`src/rtl/mb_pkg.sv`:
```
// Shared constants and types for the radix-4 modified-Booth 32x32 signed multiplier.
package mb_pkg;

    localparam int N      = 32;
    localparam int DIGITS = 16;
    localparam int PPW    = 34;

    // -(sum of 2^(33+2i), i=0..15) mod 2^64: removes the inverted sign bit of every partial product
    localparam logic [63:0] COR_BASE = 64'h5555_5556_0000_0000;

    typedef struct packed {
        logic sign;
        logic one;
        logic two;
    } booth_digit_t;

endpackage

```
`src/rtl/mb_digit_enc.sv`:
```
// Radix-4 Booth recoder for one digit: triplet {a[2i+1], a[2i], a[2i-1]} -> {sign, one, two}.
module mb_digit_enc
    import mb_pkg::*;
(
    input  logic [2:0]   trip,
    output booth_digit_t digit
);

    assign digit.sign = trip[2];
    assign digit.one  = trip[1] ^ trip[0];
    assign digit.two  = (trip[2] & ~trip[1] & ~trip[0]) | (~trip[2] & trip[1] & trip[0]);

endmodule

```
`src/rtl/mb_pp_sel.sv`:
```
// 34-bit partial-product generator for one Booth digit, with sign-bit inversion applied.
module mb_pp_sel
    import mb_pkg::*;
(
    input  booth_digit_t   digit,
    input  logic [N-1:0]   b,
    output logic [PPW-1:0] pp,
    output logic           neg
);

    logic [PPW-1:0] sel_s;

    // Select 0 / b / 2b, conditionally invert, then flip the top bit
    always_comb begin
        neg = digit.sign & (digit.one | digit.two);
        if (digit.one) begin
            sel_s = {{2{b[N-1]}}, b};
        end else if (digit.two) begin
            sel_s = {b[N-1], b, 1'b0};
        end else begin
            sel_s = {PPW{1'b0}};
        end
        pp          = sel_s ^ {PPW{neg}};
        pp[PPW-1]   = ~pp[PPW-1];
    end

endmodule

```
`src/rtl/mb_booth_mult32.sv`:
```
// Registered 32x32 -> 64 signed radix-4 Booth multiplier.
// Define MB_PP_PIPE_EN to register recoding/partial products/COR before the sum (latency 2).
module mb_booth_mult32
    import mb_pkg::*;
(
    input  logic          clk,
    input  logic          rst,
    input  logic          in_valid,
    input  logic [N-1:0]  a,
    input  logic [N-1:0]  b,
    output logic          out_valid,
    output logic [63:0]   product
);

    logic [N:0]        a_ext_s;
    booth_digit_t      digit_s [DIGITS];
    logic [PPW-1:0]    pp_s    [DIGITS];
    logic [DIGITS-1:0] neg_s;
    logic [63:0]       cor_s;

    logic [PPW-1:0]    sum_pp_s [DIGITS];
    logic [63:0]       sum_cor_s;
    logic              sum_valid_s;
    logic [63:0]       sum_s;

    logic              out_valid_d, out_valid_q;
    logic [63:0]       product_d, product_q;

    assign a_ext_s = {a, 1'b0};

    for (genvar g = 0; g < DIGITS; g++) begin : g_digit
        mb_digit_enc u_enc (
            .trip  (a_ext_s[2*g+2 -: 3]),
            .digit (digit_s[g])
        );
        mb_pp_sel u_pp (
            .digit (digit_s[g]),
            .b     (b),
            .pp    (pp_s[g]),
            .neg   (neg_s[g])
        );
    end

    // Negation completion bits sit at even positions below bit 32, where COR_BASE is zero
    always_comb begin
        cor_s = COR_BASE;
        for (int i = 0; i < DIGITS; i++) begin
            cor_s[2*i] = neg_s[i];
        end
    end

`ifdef MB_PP_PIPE_EN
    logic [PPW-1:0] pp_d [DIGITS];
    logic [PPW-1:0] pp_q [DIGITS];
    logic [63:0]    cor_d, cor_q;
    logic           pp_valid_d, pp_valid_q;

    // Next state of the partial-product stage
    always_comb begin
        for (int i = 0; i < DIGITS; i++) begin
            pp_d[i] = pp_s[i];
        end
        cor_d      = cor_s;
        pp_valid_d = in_valid;
    end

    // Partial-product stage register
    always_ff @(posedge clk) begin
        if (rst) begin
            for (int i = 0; i < DIGITS; i++) begin
                pp_q[i] <= {PPW{1'b0}};
            end
            cor_q      <= 64'd0;
            pp_valid_q <= 1'b0;
        end else begin
            for (int i = 0; i < DIGITS; i++) begin
                pp_q[i] <= pp_d[i];
            end
            cor_q      <= cor_d;
            pp_valid_q <= pp_valid_d;
        end
    end

    // Summation stage reads the registered terms
    always_comb begin
        for (int i = 0; i < DIGITS; i++) begin
            sum_pp_s[i] = pp_q[i];
        end
        sum_cor_s   = cor_q;
        sum_valid_s = pp_valid_q;
    end
`else
    // Summation stage reads the combinational terms directly
    always_comb begin
        for (int i = 0; i < DIGITS; i++) begin
            sum_pp_s[i] = pp_s[i];
        end
        sum_cor_s   = cor_s;
        sum_valid_s = in_valid;
    end
`endif

    // 17-term sum: each partial product weighted by 4^i, plus the correction constant
    always_comb begin
        sum_s = sum_cor_s;
        for (int i = 0; i < DIGITS; i++) begin
            sum_s = sum_s + ({{(64-PPW){1'b0}}, sum_pp_s[i]} << (2*i));
        end
    end

    // Output stage next state: product holds while no new result arrives
    always_comb begin
        out_valid_d = sum_valid_s;
        if (sum_valid_s) begin
            product_d = sum_s;
        end else begin
            product_d = product_q;
        end
    end

    // Output register
    always_ff @(posedge clk) begin
        if (rst) begin
            out_valid_q <= 1'b0;
            product_q   <= 64'd0;
        end else begin
            out_valid_q <= out_valid_d;
            product_q   <= product_d;
        end
    end

    assign out_valid = out_valid_q;
    assign product   = product_q;

endmodule

```
`config.mk`:
```
export PLATFORM = ihp-sg13g2
export DESIGN_NAME = mb_booth_mult32
export DESIGN_NICKNAME = d
export VERILOG_FILES = /design/src/rtl/mb_pkg.sv /design/src/rtl/mb_digit_enc.sv /design/src/rtl/mb_pp_sel.sv /design/src/rtl/mb_booth_mult32.sv
export SDC_FILE = /design/constraint.sdc
export NUM_CORES = 2
export LEC_CHECK = 0
export BUFFER_PORTS_ARGS = -buffer_cell sg13g2_buf_2
export CAP_MARGIN = 5
export CORE_MARGIN = 22
export CORE_UTILIZATION = 32
export DETAILED_ROUTE_END_ITERATION = 16
export SYNTH_ARGS = -nofsm -noshare
export SYNTH_HDL_FRONTEND = slang
export SYNTH_SLANG_ARGS = --single-unit
```
`constraint.sdc`:
```
create_clock -name clk -period 5.3 [get_ports clk]
set_input_delay 0.53 -clock clk [delete_from_list [all_inputs] [get_ports clk]]
set_output_delay 0.53 -clock clk [all_outputs]
set_load 0.01 [all_outputs]
```
`ihp-sg13g2_excerpts/config.mk`:
```
# Some lines of ihp-sg13g2/config.mk
# The design's config.mk overrides what is set with ?=.
export DONT_USE_CELLS += \
sg13g2_lgcp_1 \
sg13g2_sighold \
sg13g2_slgcp_1 \
sg13g2_dfrbp_2
export CORE_MARGIN ?= 17.5
export PLACE_DENSITY ?= 0.65
export MIN_ROUTING_LAYER    ?= Metal2
export MAX_ROUTING_LAYER    ?= Metal5
```
`ihp-sg13g2_excerpts/tech.lef`:
```
# Some lines of ihp-sg13g2/lef/sg13g2_tech.lef
LAYER Metal1
  TYPE ROUTING ;
  DIRECTION HORIZONTAL ;
  PITCH 0.42 ;
  WIDTH 0.16 ;
END Metal1
LAYER Metal2
  TYPE ROUTING ;
  DIRECTION VERTICAL ;
  PITCH 0.48 ;
  WIDTH 0.20 ;
END Metal2
LAYER Metal3
  TYPE ROUTING ;
  DIRECTION HORIZONTAL ;
  PITCH 0.42 ;
  WIDTH 0.20 ;
END Metal3
LAYER Metal4
  TYPE ROUTING ;
  DIRECTION VERTICAL ;
  PITCH 0.48 ;
  WIDTH 0.20 ;
END Metal4
LAYER Metal5
  TYPE ROUTING ;
  DIRECTION HORIZONTAL ;
  PITCH 0.42 ;
  WIDTH 0.20 ;
END Metal5
# Some lines of ihp-sg13g2/lef/sg13g2_stdcell.lef
SITE CoreSite
  CLASS CORE ;
  SIZE 0.48 BY 3.78 ;
END CoreSite
```
`ihp-sg13g2_excerpts/setRC.tcl`:
```
# Some lines of ihp-sg13g2/setRC.tcl
# kohm/um and pF/um, for estimates until the routed wires are extracted.
set_layer_rc -layer Metal2 -resistance 2.53519E-03 -capacitance 1.69121E-04
set_layer_rc -layer Metal3 -resistance 1.54329E-03 -capacitance 1.82832E-04
set_layer_rc -layer Metal4 -resistance 6.31424E-04 -capacitance 1.66454E-04
set_layer_rc -layer Metal5 -resistance 6.84051E-04 -capacitance 8.57431E-05
set_wire_rc -signal -resistance 2.07259E-03 -capacitance 1.73072E-04
set_wire_rc -clock -resistance 2.48603E-03 -capacitance 1.44812E-04
```
`ihp-sg13g2_excerpts/cells.lib`:
```
/* Excerpt of the cell library that the flow read, with its values unchanged. Cells: for some kinds
   of gate, the type with the most total area after synthesis. Some cells of the worst setup path
   after synthesis are included. Some of that path's arcs have their delay table, with only the
   index points near the path's slews and loads. Of an arc's conditions, only those that set its
   delay on the path are kept. Further tables are examples, with their first few index points only.
   Other cells, attributes and tables are omitted. */
/* ihp-sg13g2/lib/sg13g2_stdcell_typ_1p20V_25C.lib */
library (sg13g2_stdcell_typ_1p20V_25C) {
  delay_model : table_lookup;
  capacitive_load_unit (1,pf);
  leakage_power_unit : "1pW";
  time_unit : "1ns";
  voltage_unit : "1V";
  nom_temperature : 25;
  nom_voltage : 1.2;
  operating_conditions (sg13g2_stdcell_typ_1p20V_25C) {
    process : 1;
    temperature : 25;
    voltage : 1.2;
  }
  power_lut_template (POWER_7x7ds1) {
    variable_1 : input_transition_time;
    variable_2 : total_output_net_capacitance;
  }
  lu_table_template (TIMING_DELAY_7x7ds1) {
    variable_1 : input_net_transition;
    variable_2 : total_output_net_capacitance;
  }
  cell (sg13g2_a21oi_2) {
    area : 14.5152;
    pin (Y) {
      direction : "output";
      function : "!((A1*A2)+B1)";
      timing () {
        related_pin : "A1";
        timing_sense : negative_unate;
        timing_type : combinational;
        cell_rise (TIMING_DELAY_7x7ds1) {
          index_1 ("0.0186, 0.0966, 0.174");
          index_2 ("0.001, 0.0468");
          values ( \
            "0.0426892, 0.17852", \
            "0.0672979, 0.210893", \
            "0.0802396, 0.238021" \
          );
        }
      }
    }
    pin (A1) {
      direction : "input";
      capacitance : 0.00581304;
    }
    pin (A2) {
      direction : "input";
      capacitance : 0.00608028;
    }
    pin (B1) {
      direction : "input";
      capacitance : 0.00564011;
    }
  }
  cell (sg13g2_a221oi_1) {
    area : 14.5152;
    cell_leakage_power : 157.856;
    pin (Y) {
      direction : "output";
      function : "!((A1*A2)+(B1*B2)+C1)";
    }
    pin (A1) {
      direction : "input";
      capacitance : 0.00296655;
    }
    pin (A2) {
      direction : "input";
      capacitance : 0.00300247;
    }
    pin (B1) {
      direction : "input";
      capacitance : 0.00292453;
    }
    pin (B2) {
      direction : "input";
      capacitance : 0.00302059;
    }
    pin (C1) {
      direction : "input";
      capacitance : 0.0028559;
    }
  }
  cell (sg13g2_buf_8) {
    area : 23.5872;
    pin (X) {
      direction : "output";
      function : "A";
      timing () {
        related_pin : "A";
        timing_sense : positive_unate;
        timing_type : combinational;
        cell_fall (TIMING_DELAY_7x7ds1) {
          index_1 ("0.0186, 0.0966");
          index_2 ("0.001, 0.1872");
          values ( \
            "0.0630408, 0.128584", \
            "0.100198, 0.166951" \
          );
        }
      }
    }
    pin (A) {
      direction : "input";
      capacitance : 0.00856578;
    }
  }
  cell (sg13g2_mux2_1) {
    area : 18.144;
    pin (X) {
      direction : "output";
      function : "(!S*A0)+(S*A1)";
      timing () {
        related_pin : "S";
        timing_sense : negative_unate;
        timing_type : combinational;
        when : "(A0 * !A1)";
        cell_fall (TIMING_DELAY_7x7ds1) {
          index_1 ("0.0966, 0.174, 0.3294");
          index_2 ("0.001, 0.0234");
          values ( \
            "0.171992, 0.237997", \
            "0.193266, 0.259153", \
            "0.223782, 0.289763" \
          );
        }
      }
    }
    pin (A0) {
      direction : "input";
      capacitance : 0.00278055;
    }
    pin (A1) {
      direction : "input";
      capacitance : 0.00288461;
    }
    pin (S) {
      direction : "input";
      capacitance : 0.00505031;
    }
  }
  cell (sg13g2_nor2_1) {
    area : 7.2576;
    cell_leakage_power : 82.9235;
    pin (Y) {
      direction : "output";
      function : "!(A+B)";
    }
    pin (A) {
      direction : "input";
      capacitance : 0.00304068;
    }
    pin (B) {
      direction : "input";
      capacitance : 0.00291906;
    }
  }
  cell (sg13g2_nor3_2) {
    area : 16.3296;
    pin (Y) {
      direction : "output";
      function : "!(A+B+C)";
      timing () {
        related_pin : "B";
        timing_sense : negative_unate;
        timing_type : combinational;
        cell_rise (TIMING_DELAY_7x7ds1) {
          index_1 ("0.0186, 0.0966");
          index_2 ("0.001, 0.0468");
          values ( \
            "0.0646975, 0.269395", \
            "0.0892436, 0.298488" \
          );
        }
      }
    }
    pin (A) {
      direction : "input";
      capacitance : 0.00575969;
    }
    pin (B) {
      direction : "input";
      capacitance : 0.0057518;
    }
    pin (C) {
      direction : "input";
      capacitance : 0.00557185;
    }
  }
  cell (sg13g2_o21ai_1) {
    area : 9.072;
    cell_leakage_power : 126.64;
    pin (Y) {
      direction : "output";
      function : "!((A1+A2)*B1)";
      timing () {
        related_pin : "A1";
        timing_sense : negative_unate;
        timing_type : combinational;
        cell_fall (TIMING_DELAY_7x7ds1) {
          index_1 ("0.0966, 0.174");
          index_2 ("0.001, 0.0234");
          values ( \
            "0.0732122, 0.176555", \
            "0.089886, 0.206298" \
          );
        }
      }
      internal_power () {
        related_pin : "B1";
        rise_power (POWER_7x7ds1) {
          index_1 ("0.0186, 0.0966");
          index_2 ("0.001, 0.0234, 0.039");
          values ( \
            "0.00172614, 0.00224959, 0.00224182", \
            "0.00156982, 0.00200902, 0.00204874" \
          );
        }
      }
    }
    pin (A1) {
      direction : "input";
      capacitance : 0.00337155;
    }
    pin (A2) {
      direction : "input";
      capacitance : 0.0033406;
    }
    pin (B1) {
      direction : "input";
      capacitance : 0.00320963;
    }
  }
  cell (sg13g2_or4_1) {
    area : 14.5152;
    pin (X) {
      direction : "output";
      function : "(A+B+C+D)";
      timing () {
        related_pin : "B";
        timing_sense : positive_unate;
        timing_type : combinational;
        cell_fall (TIMING_DELAY_7x7ds1) {
          index_1 ("0.0186, 0.0966, 0.174");
          index_2 ("0.001, 0.0234");
          values ( \
            "0.181325, 0.268258", \
            "0.207851, 0.294941", \
            "0.227657, 0.315357" \
          );
        }
      }
    }
    pin (A) {
      direction : "input";
      capacitance : 0.00258785;
    }
    pin (B) {
      direction : "input";
      capacitance : 0.00249715;
    }
    pin (C) {
      direction : "input";
      capacitance : 0.00246439;
    }
    pin (D) {
      direction : "input";
      capacitance : 0.00238229;
    }
  }
  cell (sg13g2_xnor2_1) {
    area : 14.5152;
    cell_leakage_power : 194.767;
    pin (Y) {
      direction : "output";
      function : "!(A^B)";
      timing () {
        related_pin : "A";
        timing_sense : positive_unate;
        timing_type : combinational;
        when : "B";
        cell_fall (TIMING_DELAY_7x7ds1) {
          index_1 ("0.0186, 0.0966");
          index_2 ("0.001, 0.0234, 0.039");
          values ( \
            "0.071193, 0.16795, 0.232227", \
            "0.106734, 0.203694, 0.26812" \
          );
        }
      }
      internal_power () {
        related_pin : "B";
        rise_power (POWER_7x7ds1) {
          index_1 ("0.0186, 0.0966");
          index_2 ("0.001, 0.0234");
          values ( \
            "0.00795466, 0.0079216", \
            "0.00761747, 0.00777512" \
          );
        }
      }
    }
    pin (A) {
      direction : "input";
      capacitance : 0.00562179;
    }
    pin (B) {
      direction : "input";
      capacitance : 0.00508831;
    }
  }
}
```
Word level (Yosys, flattened, before mapping)
Index checks and enable logic that the tools add are counted.
Widths: inputs -> output; s select.
{"block": "classes", "n_addsub": 16, "mux": 32, "bitwise": 187}
{"op": "$mux 34", "n": 32}
{"op": "$xor 34x34->34", "n": 16}
{"op": "$and 1x1->1", "n": 77}
{"op": "$add 63x34->64", "n": 1}
{"op": "$add 64x36->64", "n": 1}
{"op": "$add 64x38->64", "n": 1}
{"op": "$add 64x40->64", "n": 1}
{"op": "$add 64x42->64", "n": 1}
{"op": "$add 64x44->64", "n": 1}
{"op": "$add 64x46->64", "n": 1}
{"op": "$add 64x48->64", "n": 1}
{"op": "$add 64x50->64", "n": 1}
{"op": "$add 64x52->64", "n": 1}
{"op": "$add 64x54->64", "n": 1}
{"op": "$add 64x56->64", "n": 1}
{"op": "$add 64x58->64", "n": 1}
{"op": "$add 64x60->64", "n": 1}
{"op": "$add 64x62->64", "n": 1}
{"op": "$add 64x64->64", "n": 1}
{"op": "$not 1->1", "n": 48}
{"op": "$or 1x1->1", "n": 31}
{"op": "$xor 1x1->1", "n": 15}
{"block": "totals", "regBits": 65, "in_bits": 67, "out_inout_bits": 65, "word_cells": 237}

Depth between registers and ports, before layout
{"block": "logic_depth", "depth_word": 23, "mapped_depth": 43, "depth_no_buf": 28}

Cells and area by module
From an unflattened synthesis, not the netlist that was laid out.
{"block": "unflattened", "cells_unflattened": 8010, "area_unflattened_um2": 84522.7}
{"module": "mb_booth_mult32", "instances": 1, "cells_each": 4378, "area_each_um2": 47720.0, "seq_area_each_um2": 3184.3}
{"module": "mb_pp_sel", "instances": 16, "cells_each": 222, "area_each_um2": 2247.6, "seq_area_each_um2": 0.0}
{"module": "mb_digit_enc", "instances": 16, "cells_each": 5, "area_each_um2": 52.6, "seq_area_each_um2": 0.0}

Worst setup path before layout
Ideal clock, no wire load.
{"block": "synth_path", "kind": "in2reg", "from": "input port a[11]", "to": "register product_q[61] (netlist: product[61])", "setup_time_ns": 0.125, "arrival_ns": 4.754, "t_required_ns": 5.175, "setup_slack_ns": 0.422, "stages": 37, "n_path_buf": 10, "path_cell_list": "buf_8 -> buf_16 -> buf_16 -> buf_16 -> buf_16 -> xnor2_1 -> o21ai_1 -> xnor2_1 -> mux2_1 -> nor4_2 -> xnor2_1 -> xor2_1 -> nor4_1 -> or4_1 -> buf_8 -> xnor2_1 -> xnor2_1 -> buf_4 -> and2_1 -> a21o_1 -> a221oi_1 -> buf_4 -> and4_2 -> o21ai_1 -> a221oi_1 -> a21oi_2 -> nor3_2 -> o21ai_1 -> buf_8 -> a22oi_1 -> o21ai_1 -> a21o_2 -> a22oi_1 -> buf_4 -> nor3_2 -> or4_1 -> a21oi_2"}
{"block": "synth_between", "elab_chain_cells": 22, "elab_cells_between_ends": 38, "cone_classes": "add/sub (16); mux (4); bitwise (18)"}
{"item": "from (decl)", "line_no": "mb_booth_mult32.sv:9", "rtl": "input logic [N-1:0] a,"}
{"item": "$not 1->1", "line_no": "mb_digit_enc.sv:11", "rtl": "assign digit.two = (trip[2] & ~trip[1] & ~trip[0]) | (~trip[2] & trip[1] & trip[0]);"}
{"item": "$and 1x1->1 (2 in series)", "line_no": "mb_digit_enc.sv:11"}
{"item": "$or 1x1->1", "line_no": "mb_digit_enc.sv:11"}
{"item": "$or 1x1->1", "line_no": "mb_pp_sel.sv:15", "rtl": "neg = digit.sign & (digit.one | digit.two);"}
{"item": "$and 1x1->1", "line_no": "mb_pp_sel.sv:15"}
{"item": "$add 63x34->64", "line_no": "mb_booth_mult32.sv:107", "rtl": "sum_s = sum_s + ({{(64-PPW){1'b0}}, sum_pp_s[i]} << (2*i));"}
{"item": "$add 64x36->64", "line_no": "mb_booth_mult32.sv:107"}
{"item": "$add 64x38->64", "line_no": "mb_booth_mult32.sv:107"}
{"item": "[... 5 more ...]"}
{"item": "$add 64x50->64 *", "line_no": "mb_booth_mult32.sv:107"}
{"item": "$add 64x52->64 *", "line_no": "mb_booth_mult32.sv:107"}
{"item": "$add 64x54->64 *", "line_no": "mb_booth_mult32.sv:107"}
{"item": "$add 64x56->64 *", "line_no": "mb_booth_mult32.sv:107"}
{"item": "$add 64x58->64 *", "line_no": "mb_booth_mult32.sv:107"}
{"item": "$add 64x60->64 *", "line_no": "mb_booth_mult32.sv:107"}
{"item": "$add 64x62->64 *", "line_no": "mb_booth_mult32.sv:107"}
{"item": "$add 64x64->64 *", "line_no": "mb_booth_mult32.sv:107"}
{"item": "to (signal assigned)", "line_no": "mb_booth_mult32.sv:128", "rtl": "product_q <= product_d;"}
{"item": "to (decl)", "line_no": "mb_booth_mult32.sv:27", "rtl": "logic [63:0] product_d, product_q;"}
Mark *: on every way between the ends. The rest lies on a longest branch, timed or not.
A chain may end at the register's enable or synchronous reset.

Worst setup path in the final report
{"block": "layout_path", "from": "input port a[16]", "to": "register product_q[24] (netlist: product[24])"}
{"block": "layout_between", "elab_chain_cells": 22, "elab_cells_between_ends": 28, "cone_classes": "add/sub (16); mux (2); bitwise (10)"}
{"item": "$not 1->1", "line_no": "mb_digit_enc.sv:11"}
{"item": "$and 1x1->1 (2 in series)", "line_no": "mb_digit_enc.sv:11"}
{"item": "$or 1x1->1", "line_no": "mb_digit_enc.sv:11"}
{"item": "$or 1x1->1", "line_no": "mb_pp_sel.sv:15"}
{"item": "$and 1x1->1", "line_no": "mb_pp_sel.sv:15"}
{"item": "$add 63x34->64", "line_no": "mb_booth_mult32.sv:107"}
{"item": "$add 64x36->64", "line_no": "mb_booth_mult32.sv:107"}
{"item": "$add 64x38->64", "line_no": "mb_booth_mult32.sv:107"}
{"item": "[... 5 more ...]"}
{"item": "$add 64x50->64 *", "line_no": "mb_booth_mult32.sv:107"}
{"item": "$add 64x52->64 *", "line_no": "mb_booth_mult32.sv:107"}
{"item": "$add 64x54->64 *", "line_no": "mb_booth_mult32.sv:107"}
{"item": "$add 64x56->64 *", "line_no": "mb_booth_mult32.sv:107"}
{"item": "$add 64x58->64 *", "line_no": "mb_booth_mult32.sv:107"}
{"item": "$add 64x60->64 *", "line_no": "mb_booth_mult32.sv:107"}
{"item": "$add 64x62->64 *", "line_no": "mb_booth_mult32.sv:107"}
{"item": "$add 64x64->64 *", "line_no": "mb_booth_mult32.sv:107"}
Marked as above.

The excerpt's cells in the synthesized netlist
{"cell": "xnor2_1", "n": 700, "total_area_um2": 10160.6}
{"cell": "o21ai_1", "n": 590, "total_area_um2": 5352.5}
{"cell": "a221oi_1", "n": 366, "total_area_um2": 5312.6}
{"cell": "nor2_1", "n": 699, "total_area_um2": 5073.1}
{"cell": "buf_8", "n": 188, "total_area_um2": 4434.4}
{"cell": "mux2_1", "n": 42, "total_area_um2": 762.0}
{"cell": "a21oi_2", "n": 17, "total_area_um2": 246.8}
{"cell": "nor3_2", "n": 11, "total_area_um2": 179.6}
{"cell": "or4_1", "n": 7, "total_area_um2": 101.6}
{"cell": "other types (36)", "n": 5267, "total_area_um2": 56872.6}
{"cell": "total", "n": 7887, "total_area_um2": 88495.8}

Worst setup path after synthesis, arc by arc
Ideal clock, no wire load.
{"block": "synth_launch", "kind": "in2reg", "port_arrival_ns": 0.5300}
{"cell": "buf_8", "arc": "A->X", "edges": "fall->fall", "in_slew_ns": 0.0000, "load_cap_pF": 0.0215, "cell_delay_ns": 0.0614, "t_out_ns": 0.5914}
{"cell": "buf_16", "arc": "A->X", "edges": "fall->fall", "in_slew_ns": 0.0230, "load_cap_pF": 0.0695, "cell_delay_ns": 0.0774, "t_out_ns": 0.6688}
{"cell": "buf_16", "arc": "A->X", "edges": "fall->fall", "in_slew_ns": 0.0290, "load_cap_pF": 0.0495, "cell_delay_ns": 0.0767, "t_out_ns": 0.7455}
{"cell": "buf_16", "arc": "A->X", "edges": "fall->fall", "in_slew_ns": 0.0255, "load_cap_pF": 0.0433, "cell_delay_ns": 0.0740, "t_out_ns": 0.8194}
{"cell": "buf_16", "arc": "A->X", "edges": "fall->fall", "in_slew_ns": 0.0243, "load_cap_pF": 0.0463, "cell_delay_ns": 0.0739, "t_out_ns": 0.8933}
{"cell": "xnor2_1", "arc": "A->Y", "edges": "fall->fall", "in_slew_ns": 0.0248, "load_cap_pF": 0.0032, "cell_delay_ns": 0.0833, "t_out_ns": 0.9767}
{"cell": "o21ai_1", "arc": "A2->Y", "edges": "fall->rise", "in_slew_ns": 0.0412, "load_cap_pF": 0.0091, "cell_delay_ns": 0.1249, "t_out_ns": 1.1015}
{"cell": "xnor2_1", "arc": "A->Y", "edges": "rise->rise", "in_slew_ns": 0.1273, "load_cap_pF": 0.0158, "cell_delay_ns": 0.1815, "t_out_ns": 1.2831}
{"cell": "mux2_1", "arc": "S->X", "edges": "rise->fall", "in_slew_ns": 0.1639, "load_cap_pF": 0.0058, "cell_delay_ns": 0.2047, "t_out_ns": 1.4877}
{"cell": "nor4_2", "arc": "A->Y", "edges": "fall->rise", "in_slew_ns": 0.0433, "load_cap_pF": 0.0118, "cell_delay_ns": 0.1841, "t_out_ns": 1.6718}
{"cell": "xnor2_1", "arc": "A->Y", "edges": "rise->rise", "in_slew_ns": 0.1607, "load_cap_pF": 0.0103, "cell_delay_ns": 0.1567, "t_out_ns": 1.8285}
{"cell": "xor2_1", "arc": "B->X", "edges": "rise->rise", "in_slew_ns": 0.1255, "load_cap_pF": 0.0085, "cell_delay_ns": 0.1580, "t_out_ns": 1.9865}
{"cell": "[... 13 more ...]"}
{"cell": "a21oi_2", "arc": "B1->Y", "edges": "rise->fall", "in_slew_ns": 0.1413, "load_cap_pF": 0.0086, "cell_delay_ns": 0.0611, "t_out_ns": 3.6014}
{"cell": "nor3_2", "arc": "B->Y", "edges": "fall->rise", "in_slew_ns": 0.0534, "load_cap_pF": 0.0164, "cell_delay_ns": 0.1452, "t_out_ns": 3.7466}
{"cell": "o21ai_1", "arc": "A1->Y", "edges": "rise->fall", "in_slew_ns": 0.1395, "load_cap_pF": 0.0084, "cell_delay_ns": 0.1191, "t_out_ns": 3.8657}
{"cell": "buf_8", "arc": "A->X", "edges": "fall->fall", "in_slew_ns": 0.0802, "load_cap_pF": 0.0200, "cell_delay_ns": 0.0992, "t_out_ns": 3.9649}
{"cell": "a22oi_1", "arc": "A1->Y", "edges": "fall->rise", "in_slew_ns": 0.0252, "load_cap_pF": 0.0035, "cell_delay_ns": 0.0713, "t_out_ns": 4.0362}
{"cell": "o21ai_1", "arc": "A2->Y", "edges": "rise->fall", "in_slew_ns": 0.0781, "load_cap_pF": 0.0080, "cell_delay_ns": 0.0894, "t_out_ns": 4.1256}
{"cell": "a21o_2", "arc": "A1->X", "edges": "fall->fall", "in_slew_ns": 0.0676, "load_cap_pF": 0.0082, "cell_delay_ns": 0.1475, "t_out_ns": 4.2730}
{"cell": "a22oi_1", "arc": "A1->Y", "edges": "fall->rise", "in_slew_ns": 0.0388, "load_cap_pF": 0.0039, "cell_delay_ns": 0.0783, "t_out_ns": 4.3513}
{"cell": "buf_4", "arc": "A->X", "edges": "rise->rise", "in_slew_ns": 0.0735, "load_cap_pF": 0.0139, "cell_delay_ns": 0.1108, "t_out_ns": 4.4622}
{"cell": "nor3_2", "arc": "C->Y", "edges": "rise->fall", "in_slew_ns": 0.0335, "load_cap_pF": 0.0049, "cell_delay_ns": 0.0310, "t_out_ns": 4.4932}
{"cell": "or4_1", "arc": "B->X", "edges": "fall->fall", "in_slew_ns": 0.0365, "load_cap_pF": 0.0059, "cell_delay_ns": 0.2063, "t_out_ns": 4.6995}
{"cell": "a21oi_2", "arc": "A1->Y", "edges": "fall->rise", "in_slew_ns": 0.0512, "load_cap_pF": 0.0014, "cell_delay_ns": 0.0542, "t_out_ns": 4.7537}
{"block": "synth_path_end", "arrival_ns": 4.7537, "t_required_ns": 5.1753, "setup_slack_ns": 0.4216}

==> flow_metrics.env <==
export IMPL_final_common_cell="buf_1"
export IMPL_required_ns=5.42
export IMPL_nFillCells=18280
export IMPL_pre_cts_slack_ns=-0.4640
export IMPL_drv_fanout=1
export IMPL_cts_hold_buf=0
export IMPL_register_area_mm2=0.003184
export IMPL_placed_cell_area_mm2=0.09985
export IMPL_initial_utilization_pct=32.28
export IMPL_yosys_warnings=1
export IMPL_postSynthAreaPerCell_um2=11.22
export IMPL_rsz0062_at_grt="true"
export IMPL_slowest_delay_ns=0.26
export IMPL_port_buffers=131
export IMPL_fin_area_mm2=0.1040
export IMPL_routed_wl_metal3_um=123700
export IMPL_nNetsFinal=10040
export IMPL_num_rows=138
export IMPL_hp_class="reg2reg"
export IMPL_wl_metal4_um=33080
export IMPL_fp_dieH_um=569.9
export IMPL_cp_end_kind="register"
export IMPL_grt_overflow=0
export IMPL_syn_to_final_growth_pct=17.55
export IMPL_crit_top_cell="buf_1"
export IMPL_max_slew_worst_pin_slew_ns=0.5098
export IMPL_hold_violations=0
export IMPL_clk_path_buf_depth=2
export IMPL_synthesis_instances=7887
export IMPL_die_area_mm2=0.3248
export IMPL_wl_metal2_um=121100
export IMPL_firstDrtPassIters=5
export IMPL_cp_max_fo=7
export IMPL_drive_gt1_share_pct=11.91
export IMPL_setup_slack_ns=-0.06140
export IMPL_clock_sinks=65
export IMPL_grt_max_degree=17
export IMPL_fin_crit_ns=5.361
export IMPL_cts_tree="done"
export IMPL_cpMaxStageDelayCell="or4_1"
export IMPL_routed_wl_um=278900
export IMPL_arrival_ns=5.48
export IMPL_violations="fanout limit, setup timing"
export IMPL_drtIter0Drc=5387
export IMPL_worstSetupStartpointType="primary input"
export IMPL_clock_latency_ns=0.24
export IMPL_slew_violations=0
export IMPL_clk_pin_slew_ns=0.03
export IMPL_antenna_found_initial=3
export IMPL_grt_pass1_wl_um=405100
export IMPL_ys_seq_area_share_pct=3.598
export IMPL_skew_ns=0
export IMPL_num_tap_cells=0
export IMPL_ys_types=45
export IMPL_gp_congestion=0.5629
export IMPL_dp_hpwl_um=241000
export IMPL_pin_count=132
export IMPL_vias_per_cell=6.354
export IMPL_root_buffer="buf_16"
export IMPL_final_cell_mix="buf_1 (2,359), xnor2_1 (700), nor2_1 (693)"
export IMPL_fin_crit_sh_pct=101.2
export IMPL_slew_headroom_pct=79.67
export IMPL_status="finished with violations"
export IMPL_cts_buffers=17
export IMPL_wl_per_cell_um=27.93
export IMPL_ys_flop_type="dfrbpq_1"
export IMPL_syn_area_mm2=0.08851
export IMPL_drc=0
export IMPL_fmax_mhz=186.5
export IMPL_grt_pass1_vias=57190
export IMPL_critPathKind="in2reg"
export IMPL_track_usage_pct=10.47
export IMPL_multiInputGateArea_mm2=0.06858
export IMPL_ys_ff_latch=65
export IMPL_cp_num_buf_inv=25
export IMPL_die_w_um=569.9
export IMPL_r2r_slack_ns=4.64
export IMPL_htree_levels=4
export IMPL_maxCapViolCount=0
export IMPL_num_vias=63450
export IMPL_setup_violations=1
export IMPL_drtAntennaViolNets=0
export IMPL_crit_family="buffers and inverters"
export IMPL_coreArea_mm2=0.2742
## per-layer routing
| metal | part of all wire, % | up-vias | track usage, % |
|---|---|---|---|
| Metal3 | 44 | 4006 | 17.13 |
| Metal1 | - | 30740 | - |
| Metal5 | 0.36 | - | 0 |
| Metal4 | 12 | 133 | 1.813 |
| Metal2 | 43 | 28570 | 23.70 |
## cell families after synthesis
logic type	share of synthesized area, %
compound gates	23.59
xor+xnor	21.75
buf+inv	19.50
flops	3.598
mux	0.8837
other cells	0.008201
simple gates	30.66
## path summary, 6_finish.rpt
kind,start,endpoint,depth (start not counted)
min,product[7],product[7],2
max,a[16],product[24],46
max reg2reg,product[63],product[63],3
min reg2reg,product[7],product[7],2
## sequential cells by signal (all words and copies together) (netlist names)
register,cells
out_valid,1
product,64
## cells in the mapped netlist (17+ instances only)
cell type	number	share of area [%]
a21o_1	224	3.2
nand2_2	22	0.27
nor2_1	699	5.7
nand2b_1	121	1.2
and4_1	20	0.33
nand3_1	249	2.6
mux2_1	42	0.86
nor2b_1	250	2.6
nand2_1	609	5.0
or2_1	181	1.9
nor4_1	30	0.37
o21ai_1	590	6.0
buf_1	604	5.0
nand3b_1	29	0.42
a21oi_2	17	0.28
dfrbpq_1	65	3.6
inv_2	17	0.14
buf_16	52	2.7
xnor2_1	700	11
nor3_1	229	2.3
buf_8	188	5.0
or3_1	105	1.5
a21oi_1	389	4.0
xor2_1	626	10
inv_1	121	0.74
and3_1	80	1.1
and2_1	251	2.6
buf_2	285	2.9
a221oi_1	366	6.0
buf_4	187	3.1
nand4_1	144	1.8
a22oi_1	330	4.0
## final cells by class
cell class	count	area share (%)
tie	65	0.4534
timing repair buffer	3317	28.99
sequential	65	3.061
clock buffer	17	0.7412
multi-input combinational	6367	65.91
clock inverter	15	0.07848
inverter	138	0.7586
antenna	1	0.005232
## worst min-delay path, delay by kind of cell, from the launching register on
kind | cells | cell delay (ns)
DFF | 1 | 0.18
AOI/OAI and AO/OA | 1 | 0.08
and+or+nand+nor | 1 | 0.03
## per-stage QoR
step	cells	setup TNS (ns)	util [%]	hold WS, ns
2_1_floorplan	7951	0	-	0.3035
3_5_place_dp	9708	-4.402	36.42	0.3097
4_1_cts	9740	0	36.73	0.3196
3_3_place_gp	9707	-3.118	36.42	0.3033
5_1_grt	9985	-1.827	37.95	0.3402
6_report	9985	-0.06140	37.95	0.3177
## repair_timing
| action | in CTS | in global routing |
|---|---|---|
| gates resized for setup | 1 | 270 |
| endpoints found under the setup margin | 1 | 20 |
| pin swaps | 1 | 365 |
| hold endpoints to repair | 0 | 0 |
| setup buffers | 0 | 246 |
Power is left out: the tool's default activity adds up to more than one toggle a clock period on the data nets, which glitch-free logic cannot reach.
